==> config.mk <==
export PLATFORM = ihp-sg13g2
export DESIGN_NAME = hdlc_tx_sequencer_flat
export DESIGN_NICKNAME = d
export VERILOG_FILES = /design/src/rtl/hdlc_tx_sequencer_pkg.sv /design/src/rtl/hdlc_tx_sequencer_if.sv /design/src/rtl/hdlc_tx_sequencer_stuffer.sv /design/src/rtl/hdlc_tx_sequencer.sv /design/src/flat_wrapper.sv
export SDC_FILE = /design/constraint.sdc
export NUM_CORES = 1
export LEC_CHECK = 0
export BUFFER_PORTS_ARGS = -buffer_cell sg13g2_buf_4
export CAP_MARGIN = 20
export CORE_MARGIN = 20
export CORE_UTILIZATION = 59
export CTS_CLUSTER_SIZE = 8
export DETAILED_ROUTE_END_ITERATION = 16
export PLACE_DENSITY = 0.82
export SETUP_SLACK_MARGIN = 0.02
export SYNTH_ARGS = -nofsm -noshare
export SYNTH_HDL_FRONTEND = slang
export SYNTH_SLANG_ARGS = --single-unit
==> constraint.sdc <==
create_clock -name Clk -period 1.4 [get_ports Clk]
set_clock_uncertainty 0.1 [all_clocks]
set_input_delay 0.14 -clock Clk [delete_from_list [all_inputs] [get_ports Clk]]
set_output_delay 0.14 -clock Clk [all_outputs]
set_load 0.02 [all_outputs]
==> src/rtl/hdlc_tx_sequencer_pkg.sv <==
// Shared HDLC transmit definitions: sequencer state encoding, flag and abort
// bit patterns (both sent bit0 first) and default framing parameters.
package hdlc_tx_sequencer_pkg;

   typedef enum logic [2:0] {
      ST_IDLE,
      ST_START_FLAG,
      ST_DATA,
      ST_END_FLAG,
      ST_ABORT,
      ST_GAP
   } tx_state_t;

   localparam logic [7:0] FLAG_PAT        = 8'b0111_1110;
   localparam logic [7:0] ABORT_PAT       = 8'b1111_1110;
   localparam int         STUFF_LIMIT_DEF = 5;
   localparam int         MIN_IDLE_DEF    = 8;

endpackage

==> src/rtl/hdlc_tx_sequencer_if.sv <==
// Tx buffer / serial-line bundle of the HDLC transmit sequencer.
//   master : buffer/host side - drives TxEN and the FWFT head byte, abort request
//   slave  : sequencer side   - drives Tx, pop strobe, busy and status pulses
interface hdlc_tx_sequencer_if;
   logic       TxEN;
   logic       Tx_DataValid;
   logic [7:0] Tx_Data;
   logic       Tx_DataLast;
   logic       Tx_AbortFrame;
   logic       Tx;
   logic       Tx_DataRd;
   logic       Tx_Busy;
   logic       Tx_Done;
   logic       Tx_AbortedTrans;
   logic       Tx_Underrun;

   modport master (
      output TxEN, Tx_DataValid, Tx_Data, Tx_DataLast, Tx_AbortFrame,
      input  Tx, Tx_DataRd, Tx_Busy, Tx_Done, Tx_AbortedTrans, Tx_Underrun
   );

   modport slave (
      input  TxEN, Tx_DataValid, Tx_Data, Tx_DataLast, Tx_AbortFrame,
      output Tx, Tx_DataRd, Tx_Busy, Tx_Done, Tx_AbortedTrans, Tx_Underrun
   );
endinterface

==> src/rtl/hdlc_tx_sequencer_stuffer.sv <==
// Zero-bit-insertion tracker. Counts consecutive data ones driven on the line.
//   Clk, Rst      : clock, asynchronous active-high reset
//   clr_i         : break the run (flags, abort, idle)
//   load_i, bit_i : a data or stuffed bit is being loaded onto the line
//   stuff_now_o   : the bit currently on the line completed a run; next must be 0
//   stuff_req_o   : loading bit_i will complete a run (look-ahead for byte end)
module hdlc_bit_stuffer #(
   parameter int STUFF_LIMIT = 5
) (
   input  logic Clk,
   input  logic Rst,
   input  logic clr_i,
   input  logic load_i,
   input  logic bit_i,
   output logic stuff_now_o,
   output logic stuff_req_o
);

   logic [2:0] ones_q;

   assign stuff_now_o = (ones_q == 3'(STUFF_LIMIT));
   assign stuff_req_o = bit_i && (({1'b0, ones_q} + 4'd1) == 4'(STUFF_LIMIT));

   always_ff @(posedge Clk or posedge Rst) begin
      if (Rst) begin
         ones_q <= 3'd0;
      end else if (load_i) begin
         ones_q <= bit_i ? ones_q + 3'd1 : 3'd0;
      end else if (clr_i) begin
         ones_q <= 3'd0;
      end
   end

endmodule

==> src/rtl/hdlc_tx_sequencer.sv <==
// HDLC transmit sequencer: idle ones, start flag, LSB-first data with zero-bit
// insertion, then end flag or abort pattern, followed by a forced idle gap.
//   Clk, Rst : clock, asynchronous active-high reset (Tx forced to 1)
//   bus      : slave side of hdlc_tx_sequencer_if (FWFT buffer in, serial/status out)
// All outputs are registered; the registers hold the bit currently on the line.
module hdlc_tx_sequencer
   import hdlc_tx_sequencer_pkg::*;
#(
   parameter int STUFF_LIMIT = STUFF_LIMIT_DEF,
   parameter int MIN_IDLE    = MIN_IDLE_DEF
) (
   input logic               Clk,
   input logic               Rst,
   hdlc_tx_sequencer_if.slave bus
);

   localparam int GAP_W = (MIN_IDLE < 2) ? 1 : $clog2(MIN_IDLE + 1);

   tx_state_t  state_q;
   logic [2:0] bit_cnt_q;
   logic [GAP_W-1:0] gap_cnt_q;
   logic       byte_end_q;   // bit on the line is the final cycle of a byte
   logic       upend_q;      // underrun flagged; abort after the final cycle
   logic       tx_q, rd_q, busy_q, done_q, abt_q, unr_q;
   logic [7:0] shreg_q;
   logic       last_q;

   logic [2:0] nxt_idx;
   logic       abort_req, load_byte, st_load, st_bit, stuff_now, stuff_req;
   logic       boundary, need_pop, uflow;

   always_comb begin
      nxt_idx   = bit_cnt_q + 3'd1;
      abort_req = bus.Tx_AbortFrame &&
                  (state_q == ST_START_FLAG || state_q == ST_DATA);
      load_byte = !abort_req &&
                  ((state_q == ST_START_FLAG && bit_cnt_q == 3'd7) ||
                   (state_q == ST_DATA && byte_end_q && !last_q && !upend_q));
      st_bit    = 1'b0;
      if (load_byte)
         st_bit = bus.Tx_Data[0];
      else if (state_q == ST_DATA && !byte_end_q && !stuff_now)
         st_bit = shreg_q[nxt_idx];
      st_load   = load_byte ||
                  (state_q == ST_DATA && !abort_req && !byte_end_q);
      // The byte ends on bit7 unless bit7 completes a run, in which case the
      // stuffed zero that follows becomes the byte's final cycle.
      boundary  = (state_q == ST_DATA) && !byte_end_q &&
                  (stuff_now ? (bit_cnt_q == 3'd7)
                             : (nxt_idx == 3'd7 && !stuff_req));
      need_pop  = boundary && !last_q;
      uflow     = need_pop && !bus.Tx_DataValid;
   end

   // Any cycle that does not put a data or stuffed bit on the line breaks the run.
   hdlc_bit_stuffer #(.STUFF_LIMIT(STUFF_LIMIT)) u_stuffer (
      .Clk         (Clk),
      .Rst         (Rst),
      .clr_i       (!st_load),
      .load_i      (st_load),
      .bit_i       (st_bit),
      .stuff_now_o (stuff_now),
      .stuff_req_o (stuff_req)
   );

   always_ff @(posedge Clk) begin
      if (load_byte) begin
         shreg_q <= bus.Tx_Data;
         last_q  <= bus.Tx_DataLast;
      end
   end

   always_ff @(posedge Clk or posedge Rst) begin
      if (Rst) begin
         state_q    <= ST_IDLE;
         bit_cnt_q  <= 3'd0;
         gap_cnt_q  <= '0;
         byte_end_q <= 1'b0;
         upend_q    <= 1'b0;
         tx_q       <= 1'b1;
         rd_q       <= 1'b0;
         busy_q     <= 1'b0;
         done_q     <= 1'b0;
         abt_q      <= 1'b0;
         unr_q      <= 1'b0;
      end else begin
         rd_q  <= 1'b0;
         done_q <= 1'b0;
         abt_q <= 1'b0;
         unr_q <= 1'b0;
         case (state_q)
            ST_IDLE: begin
               if (bus.TxEN && bus.Tx_DataValid && gap_cnt_q == '0) begin
                  state_q   <= ST_START_FLAG;
                  tx_q      <= FLAG_PAT[0];
                  bit_cnt_q <= 3'd0;
                  busy_q    <= 1'b1;
               end
            end
            ST_START_FLAG, ST_DATA: begin
               if (abort_req) begin
                  // Bit in flight completes; a pending stuff bit is dropped.
                  state_q    <= ST_ABORT;
                  tx_q       <= ABORT_PAT[0];
                  bit_cnt_q  <= 3'd0;
                  byte_end_q <= 1'b0;
                  upend_q    <= 1'b0;
                  unr_q      <= uflow;
               end else if (load_byte) begin
                  state_q    <= ST_DATA;
                  tx_q       <= bus.Tx_Data[0];
                  bit_cnt_q  <= 3'd0;
                  byte_end_q <= 1'b0;
               end else if (state_q == ST_START_FLAG) begin
                  tx_q      <= FLAG_PAT[nxt_idx];
                  bit_cnt_q <= nxt_idx;
                  rd_q      <= (nxt_idx == 3'd7);
               end else if (byte_end_q) begin
                  byte_end_q <= 1'b0;
                  upend_q    <= 1'b0;
                  bit_cnt_q  <= 3'd0;
                  if (last_q) begin
                     state_q <= ST_END_FLAG;
                     tx_q    <= FLAG_PAT[0];
                  end else begin
                     state_q <= ST_ABORT;
                     tx_q    <= ABORT_PAT[0];
                  end
               end else begin
                  if (stuff_now) begin
                     tx_q <= 1'b0;
                  end else begin
                     tx_q      <= shreg_q[nxt_idx];
                     bit_cnt_q <= nxt_idx;
                  end
                  if (boundary) begin
                     byte_end_q <= 1'b1;
                     if (need_pop) begin
                        rd_q    <= !uflow;
                        unr_q   <= uflow;
                        upend_q <= uflow;
                     end
                  end
               end
            end
            ST_END_FLAG, ST_ABORT: begin
               if (bit_cnt_q == 3'd7) begin
                  tx_q      <= 1'b1;
                  done_q    <= (state_q == ST_END_FLAG);
                  abt_q     <= (state_q == ST_ABORT);
                  bit_cnt_q <= 3'd0;
                  if (MIN_IDLE == 0) begin
                     state_q <= ST_IDLE;
                     busy_q  <= 1'b0;
                  end else begin
                     state_q   <= ST_GAP;
                     gap_cnt_q <= GAP_W'(MIN_IDLE > 0 ? MIN_IDLE - 1 : 0);
                  end
               end else begin
                  bit_cnt_q <= nxt_idx;
                  tx_q      <= (state_q == ST_END_FLAG) ? FLAG_PAT[nxt_idx]
                                                        : ABORT_PAT[nxt_idx];
               end
            end
            ST_GAP: begin
               if (gap_cnt_q == '0) begin
                  state_q <= ST_IDLE;
                  busy_q  <= 1'b0;
               end else begin
                  gap_cnt_q <= gap_cnt_q - 1'b1;
               end
            end
            default: state_q <= ST_IDLE;
         endcase
      end
   end

   assign bus.Tx              = tx_q;
   assign bus.Tx_DataRd       = rd_q;
   assign bus.Tx_Busy         = busy_q;
   assign bus.Tx_Done         = done_q;
   assign bus.Tx_AbortedTrans = abt_q;
   assign bus.Tx_Underrun     = unr_q;

endmodule

==> src/flat_wrapper.sv <==
// flat-port wrapper written by rule: the top's interface ports become plain ports
module hdlc_tx_sequencer_flat import hdlc_tx_sequencer_pkg::*;
#(
   parameter int STUFF_LIMIT = STUFF_LIMIT_DEF,
   parameter int MIN_IDLE    = MIN_IDLE_DEF
)
  (Clk, Rst, bus_TxEN, bus_Tx_DataValid, bus_Tx_Data, bus_Tx_DataLast, bus_Tx_AbortFrame, bus_Tx, bus_Tx_DataRd, bus_Tx_Busy, bus_Tx_Done, bus_Tx_AbortedTrans, bus_Tx_Underrun);
  hdlc_tx_sequencer_if bus_i ();
  input logic Clk;
  input logic Rst;
  input wire logic [$bits(bus_i.TxEN)-1:0] bus_TxEN;
  input wire logic [$bits(bus_i.Tx_DataValid)-1:0] bus_Tx_DataValid;
  input wire logic [$bits(bus_i.Tx_Data)-1:0] bus_Tx_Data;
  input wire logic [$bits(bus_i.Tx_DataLast)-1:0] bus_Tx_DataLast;
  input wire logic [$bits(bus_i.Tx_AbortFrame)-1:0] bus_Tx_AbortFrame;
  output wire logic [$bits(bus_i.Tx)-1:0] bus_Tx;
  output wire logic [$bits(bus_i.Tx_DataRd)-1:0] bus_Tx_DataRd;
  output wire logic [$bits(bus_i.Tx_Busy)-1:0] bus_Tx_Busy;
  output wire logic [$bits(bus_i.Tx_Done)-1:0] bus_Tx_Done;
  output wire logic [$bits(bus_i.Tx_AbortedTrans)-1:0] bus_Tx_AbortedTrans;
  output wire logic [$bits(bus_i.Tx_Underrun)-1:0] bus_Tx_Underrun;
  assign bus_i.TxEN = bus_TxEN;
  assign bus_i.Tx_DataValid = bus_Tx_DataValid;
  assign bus_i.Tx_Data = bus_Tx_Data;
  assign bus_i.Tx_DataLast = bus_Tx_DataLast;
  assign bus_i.Tx_AbortFrame = bus_Tx_AbortFrame;
  assign bus_Tx = bus_i.Tx;
  assign bus_Tx_DataRd = bus_i.Tx_DataRd;
  assign bus_Tx_Busy = bus_i.Tx_Busy;
  assign bus_Tx_Done = bus_i.Tx_Done;
  assign bus_Tx_AbortedTrans = bus_i.Tx_AbortedTrans;
  assign bus_Tx_Underrun = bus_i.Tx_Underrun;
  hdlc_tx_sequencer #(.STUFF_LIMIT(STUFF_LIMIT), .MIN_IDLE(MIN_IDLE)) u_core (.Clk(Clk), .Rst(Rst), .bus(bus_i));
endmodule
==> flow_summary.yaml, run 1 <==
power_and_ir_drop:
  intPower_mw: 2.01
  power.density_nw_per_um2: 699
  p_leak_nw: 89.4
  clock_power_share_pct: 15.5
  irDropWorstVdd_v: 0.0143
  seqPwrFrac_pct: 52.0
  pwr-share-comb_pct: 32.5
  p_sw_share_pct: 28.8
  power.switching_mw: 0.815
outcome:
  status: "finished, final reports clean"
worst_hold_path:
  hp-class: "primary input to flip-flop"
routing:
  wirelength_um: 6520
  vias_per_cell: 6.45
  post-route-drc-count: 0
  drt_iter0_markers: 153
  post_drt_wl_per_cell_um: 23.2
  via_count: 1812
  antenna_left: 0
  drt_first_pass_iters: 4
global_routing:
  grt_max_degree: 9
  antenna_found_initial: 0
  grt_pass1_wl_um: 9680
  grt_pass1_vias: 1645
  globalRouteTotalUtil_pct: 6.80
  overflow: 0
sta:
  setup_violations: 0
  worst_hold_slack_ns: 0.0161
  fin_crit_ns: 1.33
  tightest_slew_ns: 0.235
  rsz0062_at_grt: "yes"
  timing.fmax_mhz: 752
  fin_crit_sh_pct: 95.0
  drv_fanout: 0
  drv_slew: 0
  hold_viol: 0
  max_slew_margin_pct: 90.6
  fin_tns_setup_ns: 0
cells_and_area:
  final_common_cell: "buf_1"
  n_antenna_cell: 0
  finalInstanceArea_um2: 4040
  final_cell_mix: "buf_1 (36), buf_4 (28), dfrbpq_1 (27), o21ai_1 (23), nor2_1 (17)"
  area_growth_pct: 23.9
  nets: 295
  drive_gt1_share_pct: 14.6
  instances_no_fill: 281
cts:
  clk_pin_slew_ns: 0.04
  htreeDepth: 3
  clockBufferDepth: 2
  cts_tree: "done"
  clock_sinks: 30
  clock_latency_ns: 0.22
  cts-root-buf: "buf_4"
  cts_buffers: 9
floorplan:
  start_util_pct: 64.8
  fp.dieW_um: 114
  pin_count: 20
  fp.dieH_um: 114
  placementRows: 18
  core-area_um2: 5030
  die_area_um2: 13100
  taps: 0
logic_synthesis:
  ys_seq_area_share_pct: 45.1
  synth_flop_cell: "dfrbpq_1"
  synth_cells: 209
  yosys_warnings: 1
  avgSynthCellArea_um2: 15.6
  syn_area_um2: 3260
  synth-seq-cells: 30
  yosys.cell_types.count: 31
placed_design:
  placed_area_um2: 3690
  port_buffers: 19
  post-dp-hpwl_um: 4840
  place_inst: 252
  gp_congestion: 0.526
setup_path:
  critical_path_required_ns: 1.40
  crit_fanout: 8
  end_kind: "flip-flop"
  cp-start-kind: "flip-flop"
  path_class: "flip-flop to flip-flop"
  cp.arrival_ns: 1.33
  worst-r2r-setup-slack_ns: 0.07
run:
  cap_violations: 0
==> layer usage <==
metal   up-vias  wire length [um]  GRT usage [%]
Metal4        2               491          0.374
Metal3      102              2720           10.4
Metal2      811              3290           17.4
Metal1      897                 -              -
Metal5        -                 8              0
==> worst paths after layout <==
check,startpoint,end,depth (start not counted)
worst max-delay path,u_core.state_q[2],u_core.gap_cnt_q[2],6
worst min-delay path,bus_Tx_Data[1],u_core.shreg_q[1],2
worst max register to register,u_core.state_q[2],u_core.gap_cnt_q[2],6
worst min register to register,u_core.gap_cnt_q[3],u_core.gap_cnt_q[3],1
max in group asynchronous,Rst,u_core.u_stuffer.ones_q[0],3
min in group asynchronous,Rst,u_core.bit_cnt_q[2],2
==> area by class of cell <==
cell class / count / area (um^2)
Multi-Input combinational cell: 156 / 1630
Sequential cell: 30 / 1480
Fill cell: 199 / 991
Timing Repair Buffer: 66 / 680
Clock buffer: 9 / 131
Tie cell: 9 / 65.3
Inverter: 9 / 49.0
Clock inverter: 2 / 10.9
==> power groups by stage <==
| stage | Clock (mW) | Combinational (mW) | Sequential [mW] |
|---|---|---|---|
| after CTS | 0.449 | 0.842 | 1.46 |
| final | 0.437 | 0.918 | 1.47 |
| after global routing | 0.484 | 0.999 | 1.48 |
| after floorplan | 0 | 0.645 | 1.42 |
| after global placement | 0 | 0.794 | 1.46 |
| after detailed placement | 0 | 0.835 | 1.47 |
==> cells by family after synthesis <==
| group | count (synthesis) | share of synthesized area [%] |
|---|---|---|
| DFF | 30 | 45.1 |
| other | 1 | 0.223 |
| and+or+nand+nor | 91 | 26.0 |
| muxes | 13 | 7.23 |
| AOI/OAI and AO/OA | 49 | 15.0 |
| buffers and inverters | 22 | 5.12 |
| xor gates and xnor gates | 3 | 1.34 |
==> cells in the mapped netlist, types with 3 or more instances <==
cell / number / area share, %
a22oi_1: 5 / 1.7
nor3_1: 8 / 2.2
or4_1: 4 / 1.8
or2_1: 4 / 1.1
mux2_1: 13 / 7.2
inv_1: 9 / 1.5
nand2b_1: 11 / 3.1
a221oi_1: 3 / 1.3
nand4_1: 3 / 1.0
dfrbpq_1: 30 / 45
and2_1: 4 / 1.1
buf_2: 4 / 1.1
nand3_1: 6 / 1.7
nor4_1: 7 / 2.3
a21oi_1: 13 / 3.6
buf_1: 8 / 1.8
a21o_1: 4 / 1.6
nand2_1: 13 / 2.9
o21ai_1: 23 / 6.4
nand3b_1: 4 / 1.6
nor2b_1: 6 / 1.7
nor2_1: 17 / 3.8
==> flip-flops by register name (all words and copies together) (netlist names) <==
name	count
u_core.bus.Tx_Busy	1
u_core.last_q	1
u_core.bus.Tx	1
u_core.bit_cnt_q	3
u_core.gap_cnt_q	4
u_core.bus.Tx_Underrun	1
u_core.bus.Tx_AbortedTrans	1
u_core.upend_q	1
u_core.bus.Tx_Done	1
u_core.bus.Tx_DataRd	1
u_core.byte_end_q	1
u_core.state_q	3
u_core.shreg_q	8
u_core.u_stuffer.ones_q	3
==> through the flow <==
stage | util (%) | total power [mW] | setup WS [ns]
after detailed placement | 73.3 | 2.30 | 0.0218
after CTS | 77.1 | 2.75 | 0.0354
after global routing | 80.3 | 2.97 | -0.0204
after floorplan | - | 2.07 | 0.156
after global placement | 73.3 | 2.26 | 0.0945
final | 80.3 | 2.82 | 0.0700
==> what timing repair did <==
item                       4_1_cts  5_1_grt
hold buffers                     2        4
gates resized for setup          0        7
hold endpoints to repair         2        4
pin swaps                        1        6
setup endpoints to repair        1       20
cloned                           0        0
setup buffers                    2       10
==> critical path, stage by stage, from the launching register on <==
cell and delay [ns]:
dfrbpq_1 0.28, buf_2 0.17, buf_1 0.11, nor2b_1 0.17, nand2_1 0.15, o21ai_1 0.14, o21ai_1 0.08
Power figures use the tool's default switching activity.
==> inputs of run 2 (changes only) <==
- CORE_UTILIZATION: 59 -> 40
- GPL_ROUTABILITY_DRIVEN: unset -> 0
- PLACE_DENSITY: 0.82 -> unset
- RECOVER_POWER: unset -> 25
==> run 2 against run 1 <==
Against the previous run:
- wire length shrank 9.8%
- non-clock buffer count shrank 2
- clock power grew 2%
- global-route usage shrank 1.8 points
- count of clock-buffer cells in the layout is the same
- hold slack lost 0.00097 ns
- sequential power shrank 3%
- critical endpoint is now u_core.u_stuffer.ones_q[2]
- largest cell class unchanged
- largest power group unchanged
==> flow_summary.yaml, run 2 (synthesis gave the netlist of run 1 again) <==
placed_design:
  post-dp-hpwl_um: 4450
  port_buffers: 19
power_and_ir_drop:
  power.switching_mw: 0.771
  p_sw_share_pct: 27.7
  pwr-share-comb_pct: 32.6
  clock_power_share_pct: 16.0
  power.density_nw_per_um2: 690
  intPower_mw: 2.02
  power_mw: 2.79
  seqPwrFrac_pct: 51.4
  irDropWorstVdd_v: 0.00861
  p_leak_nw: 253
cells_and_area:
  final_cell_mix: "buf_1 (32), dfrbpq_1 (29), buf_4 (27), o21ai_1 (23), nor2_1 (17)"
  area_growth_pct: 24.0
  largest_reg_flops: 8
  final_common_cell: "buf_1"
  drive_gt1_share_pct: 13.3
  post-route-util_pct: 51.8
  largest_register: "u_core.shreg_q"
  n_antenna_cell: 0
  largestRegisters: "u_core.shreg_q (8), u_core.gap_cnt_q (4)"
  nets: 293
global_routing:
  grt_pass1_vias: 1655
  grt_max_degree: 9
  metal2_usage_pct: 13.1
  grt_use_metal4_pct: 0
  globalRouteTotalUtil_pct: 5.03
  use_metal3_pct: 7.71
  antenna_found_initial: 0
  grt_pass1_wl_um: 9570
  overflow: 0
  busiest_layer: "Metal2"
sta:
  tightest_slew_ns: 0.230
  timing.fmax_mhz: 769
  hold_viol: 0
  fin_crit_sh_pct: 92.9
  drv_slew: 0
  setup_violations: 0
  fin_crit_ns: 1.30
  drv_fanout: 0
  rsz0062_at_grt: "yes"
  max_slew_margin_pct: 90.8
floorplan:
  fp.dieH_um: 130
  core-area_um2: 7800
  fp.dieW_um: 130
  start_util_pct: 41.8
  taps: 0
  die_area_um2: 17000
  pin_count: 20
  placementRows: 23
routing:
  antenna_left: 0
  vias_per_cell: 5.89
  drt_iter0_markers: 50
  post_drt_wl_per_cell_um: 21.1
  via_count: 1643
  post-route-drc-count: 0
  wirelength_um: 5880
  drt_first_pass_iters: 4
setup_path:
  critical_path_required_ns: 1.39
  crit_fanout: 8
  cp.arrival_ns: 1.29
  path_class: "flip-flop to flip-flop"
  r2r_cells: 6
  end_kind: "flip-flop"
  cp-start-kind: "flip-flop"
worst_hold_path:
  hp-class: "primary input to flip-flop"
  hold_path_depth: 2
cts:
  clockBufferDepth: 2
  clk_pin_slew_ns: 0.04
  clock_sinks: 30
  htreeDepth: 3
  cts-root-buf: "buf_4"
  cts_tree: "done"
  clock_latency_ns: 0.22
  cts_buffers: 9
outcome:
  status: "finished, final reports clean"
run:
  cap_violations: 0
## run 2: cell types whose count changed in the layout (fill, tap and decap cells not counted), sizes merged
cell / change
dlygate4sd3: +2
dlygate4sd2: +1
buf: -5
## run 2: repair_timing
item,CTS,global route
endpoints found under the hold margin,4,4
endpoints found under the setup margin,0,14
hold buffers,4,4
setup buffers,0,4
gates resized for setup,0,2
## run 2: final timing paths
path / startpoint / end / slack, ns
worst min-delay path: bus_Tx_Data[3] / u_core.shreg_q[3] / 0.02
worst max-delay path: u_core.state_q[1] / u_core.u_stuffer.ones_q[2] / 0.1
worst min register to register: u_core.gap_cnt_q[3] / u_core.gap_cnt_q[3] / 0.19
max in group asynchronous: Rst / u_core.bit_cnt_q[2] / 0.60
min in group asynchronous: Rst / u_core.bus.Tx_Busy / 0.30
worst max register to register: u_core.state_q[1] / u_core.u_stuffer.ones_q[2] / 0.1
## run 2: area by class of cell
| type | count | area [um^2] |
|---|---|---|
| multi-input combinational | 156 | 1620 |
| timing repair buffer | 64 | 699 |
| tie | 9 | 65.3 |
| clock inverter | 2 | 10.9 |
| sequential | 30 | 1470 |
| fill | 467 | 3760 |
| inverter | 9 | 49.0 |
| clock buffer | 9 | 131 |
## run 2: routing by layer
layer / routed length, um / vias to the layer above / share of wire, %
Metal1: - / 891 / -
Metal2: 3200 / 736 / 54
Metal3: 2580 / 16 / 44
Metal4: 102 / 0 / 1.7
Metal5: 0 / - / 0
## run 2: metrics by stage
stage	worst slack (ns)	setup TNS, ns	instance area, um^2	std cells	hold slack [ns]
floorplan	0.156	0	3320	217	0.0984
global placement	0.0685	0	3740	256	0.176
detailed placement	0.0373	0	3740	256	0.180
CTS	0.0253	0	3940	271	0.00147
global route	-0.0106	-0.0210	4040	279	0.000192
finish	0.0992	0	4040	279	0.0151
## run 2: critical path: stages, from the launching register on
cell and delay (ns):
dfrbpq_1 0.25, nor2b_2 0.11, nand4_1 0.21, a21oi_2 0.16
a22oi_1 0.14, buf_1 0.11, nor3_1 0.09
## run 2: power by group through the flow
| stage | Clock, mW | Sequential (mW) | Combinational [mW] |
|---|---|---|---|
| 2_1_floorplan | 0 | 1.42 | 0.645 |
| 3_5_place_dp | 0 | 1.45 | 0.879 |
| 3_3_place_gp | 0 | 1.44 | 0.871 |
| 6_report | 0.445 | 1.43 | 0.909 |
| 5_1_grt | 0.497 | 1.45 | 1.00 |
| 4_1_cts | 0.461 | 1.43 | 0.896 |
==> inputs of run 3 (changes only) <==
- CORE_UTILIZATION: 40 -> 46
- PLACE_DENSITY: unset -> 0.66
- REMOVE_ABC_BUFFERS: unset -> 1
==> run 3 against run 2 <==
Against the previous run:
- fmax shrank 1.9%
- count of clock-buffer cells in the layout is the same
- die area shrank 9.1%
- register-to-register slack lost 0.03 ns
- design area grew 0.22%
- sequential share of layout area shrank 0.082 points
- non-clock buffer count grew 2
- combinational power shrank 1%
==> flow_summary.yaml, run 3 (synthesis gave the netlist of run 1 again) <==
routing:
  drt_first_pass_iters: 4
  wirelength_um: 6250
  via_count: 1792
  post_drt_wl_per_cell_um: 22.2
  antenna_left: 0
  vias_per_cell: 6.38
  drt_iter0_markers: 146
  post-route-drc-count: 0
floorplan:
  taps: 0
  die_area_um2: 15400
  fp.dieW_um: 124
  core-area_um2: 6670
  placementRows: 21
  fp.dieH_um: 124
  pin_count: 20
  start_util_pct: 48.9
sta:
  hold_viol: 0
  tightest_slew_ns: 0.254
  max_slew_margin_pct: 89.9
  fin_crit_ns: 1.33
  fin_crit_sh_pct: 94.7
  setup_violations: 0
  fin_ws_ns: 0.0738
  timing.fmax_mhz: 754
  drv_slew: 0
  drv_fanout: 0
cells_and_area:
  largest_reg_flops: 8
  nets: 295
  post-route-util_pct: 60.8
  n_antenna_cell: 0
  drive_gt1_share_pct: 13.2
  area_growth_pct: 24.3
  largest_register: "u_core.shreg_q"
  instances_no_fill: 281
  final_cell_mix: "buf_1 (33), dfrbpq_1 (29), buf_4 (27), o21ai_1 (23), nor2_1 (17)"
  final_common_cell: "buf_1"
  largestRegisters: "u_core.shreg_q (8), u_core.gap_cnt_q (4)"
  fillers: 353
global_routing:
  overflow: 0
  antenna_found_initial: 0
  grt_pass1_wl_um: 9740
  globalRouteTotalUtil_pct: 5.68
  grt_max_degree: 9
  grt_pass1_vias: 1602
setup_path:
  crit_fanout: 6
  cpPeakStageDelay_ns: 0.24
  cp.arrival_ns: 1.33
  cp-start-kind: "flip-flop"
  end_kind: "flip-flop"
  worst-r2r-setup-slack_ns: 0.07
  slowest_stage: "dfrbpq_1"
  r2r_start: "u_core.state_q[0]"
  endpoint: "u_core.upend_q"
  critPathLaunch: "u_core.state_q[0]"
  r2r_cells: 7
  critical_path_required_ns: 1.41
  path_class: "flip-flop to flip-flop"
  r2r-end: "u_core.upend_q"
  crit_chain: "nor2b_2, nand4_1, a21oi_2, a22oi_1, buf_1, a21oi_1, nand2b_1"
power_and_ir_drop:
  power.density_nw_per_um2: 691
  power_mw: 2.80
  p_leak_nw: 188
  irDropWorstVdd_v: 0.00990
placed_design:
  pre_cts_slack_ns: 0.0512
  port_buffers: 19
  post-dp-hpwl_um: 4880
  place_inst: 252
worst_hold_path:
  hold_path_depth: 2
  hp-class: "primary input to flip-flop"
cts:
  cts-root-buf: "buf_4"
  cts_buffers: 9
  clockBufferDepth: 2
  clock_latency_ns: 0.22
  cts_tree: "done"
  htreeDepth: 3
  clk_pin_slew_ns: 0.04
  clock_sinks: 30
outcome:
  status: "finished, final reports clean"
run:
  cap_violations: 0
## run 3: changes by cell type in the layout (fill, tap and decap cells not counted), sizes merged
| cell | previous run | this run |
|---|---|---|
| dlygate4sd3 | 8 | 9 |
| buf | 64 | 65 |
## run 3: through the flow
step,hold slack (ns),TNS (ns),area [um^2]
finish,0.0299,0,4050
global route,0.0258,-0.0983,4050
CTS,0.00278,0,3880
detailed placement,0.179,0,3690
global placement,0.179,0,3690
floorplan,0.0984,-0.663,3200
## run 3: worst min-delay path by stage
stage,startpoint,endpoint,slack (ns)
floorplan,bus_Tx_DataValid,u_core.bus.Tx_Underrun,0.1
global placement,u_core.gap_cnt_q[3],u_core.gap_cnt_q[3],0.18
detailed placement,u_core.gap_cnt_q[3],u_core.gap_cnt_q[3],0.18
CTS,bus_Tx_Data[2],u_core.shreg_q[2],0.003
global route,bus_Tx_Data[0],u_core.shreg_q[0],0.03
finish,bus_Tx_Data[0],u_core.shreg_q[0],0.03
## run 3: repair_timing
action | 4_1_cts | 5_1_grt
hold buffers | 3 | 6
gates resized for setup | 0 | 3
setup buffers | 0 | 9
endpoints found under the hold margin | 3 | 6
setup endpoints to repair | 0 | 16
## run 3: power by group
| part | total [mW] | internal (mW) | switching, mW |
|---|---|---|---|
| clock | 0.439 | 0.238 | 0.201 |
| combinational | 0.898 | 0.424 | 0.474 |
| sequential | 1.46 | 1.35 | 0.114 |
## run 3: area by class of cell
type                       instances  area, um^2  area share [%]
clock buffer                       9         131            3.22
clock inverter                     2        10.9           0.269
inverter                           9        49.0            1.21
multi-input combinational        156        1620            39.9
sequential                        30        1470            36.3
tie                                9        65.3            1.61
timing repair buffer              66         708            17.5
## run 3: worst max-delay path, delay by kind of cell, from the launching register on
| kind | cells | cell delay (ns) |
|---|---|---|
| and+or+nand+nor | 3 | 0.43 |
| AOI/OAI and AO/OA | 3 | 0.33 |
| buffers and inverters | 1 | 0.11 |
| DFF | 1 | 0.24 |
## run 3: metal layers
layer | GRT usage [%] | wire, um | vias up
Metal3 | 8.20 | 2580 | 81
Metal4 | 0.0605 | 423 | 0
Metal5 | 0 | 0 | -
Metal2 | 15.4 | 3240 | 814
Metal1 | - | - | 897
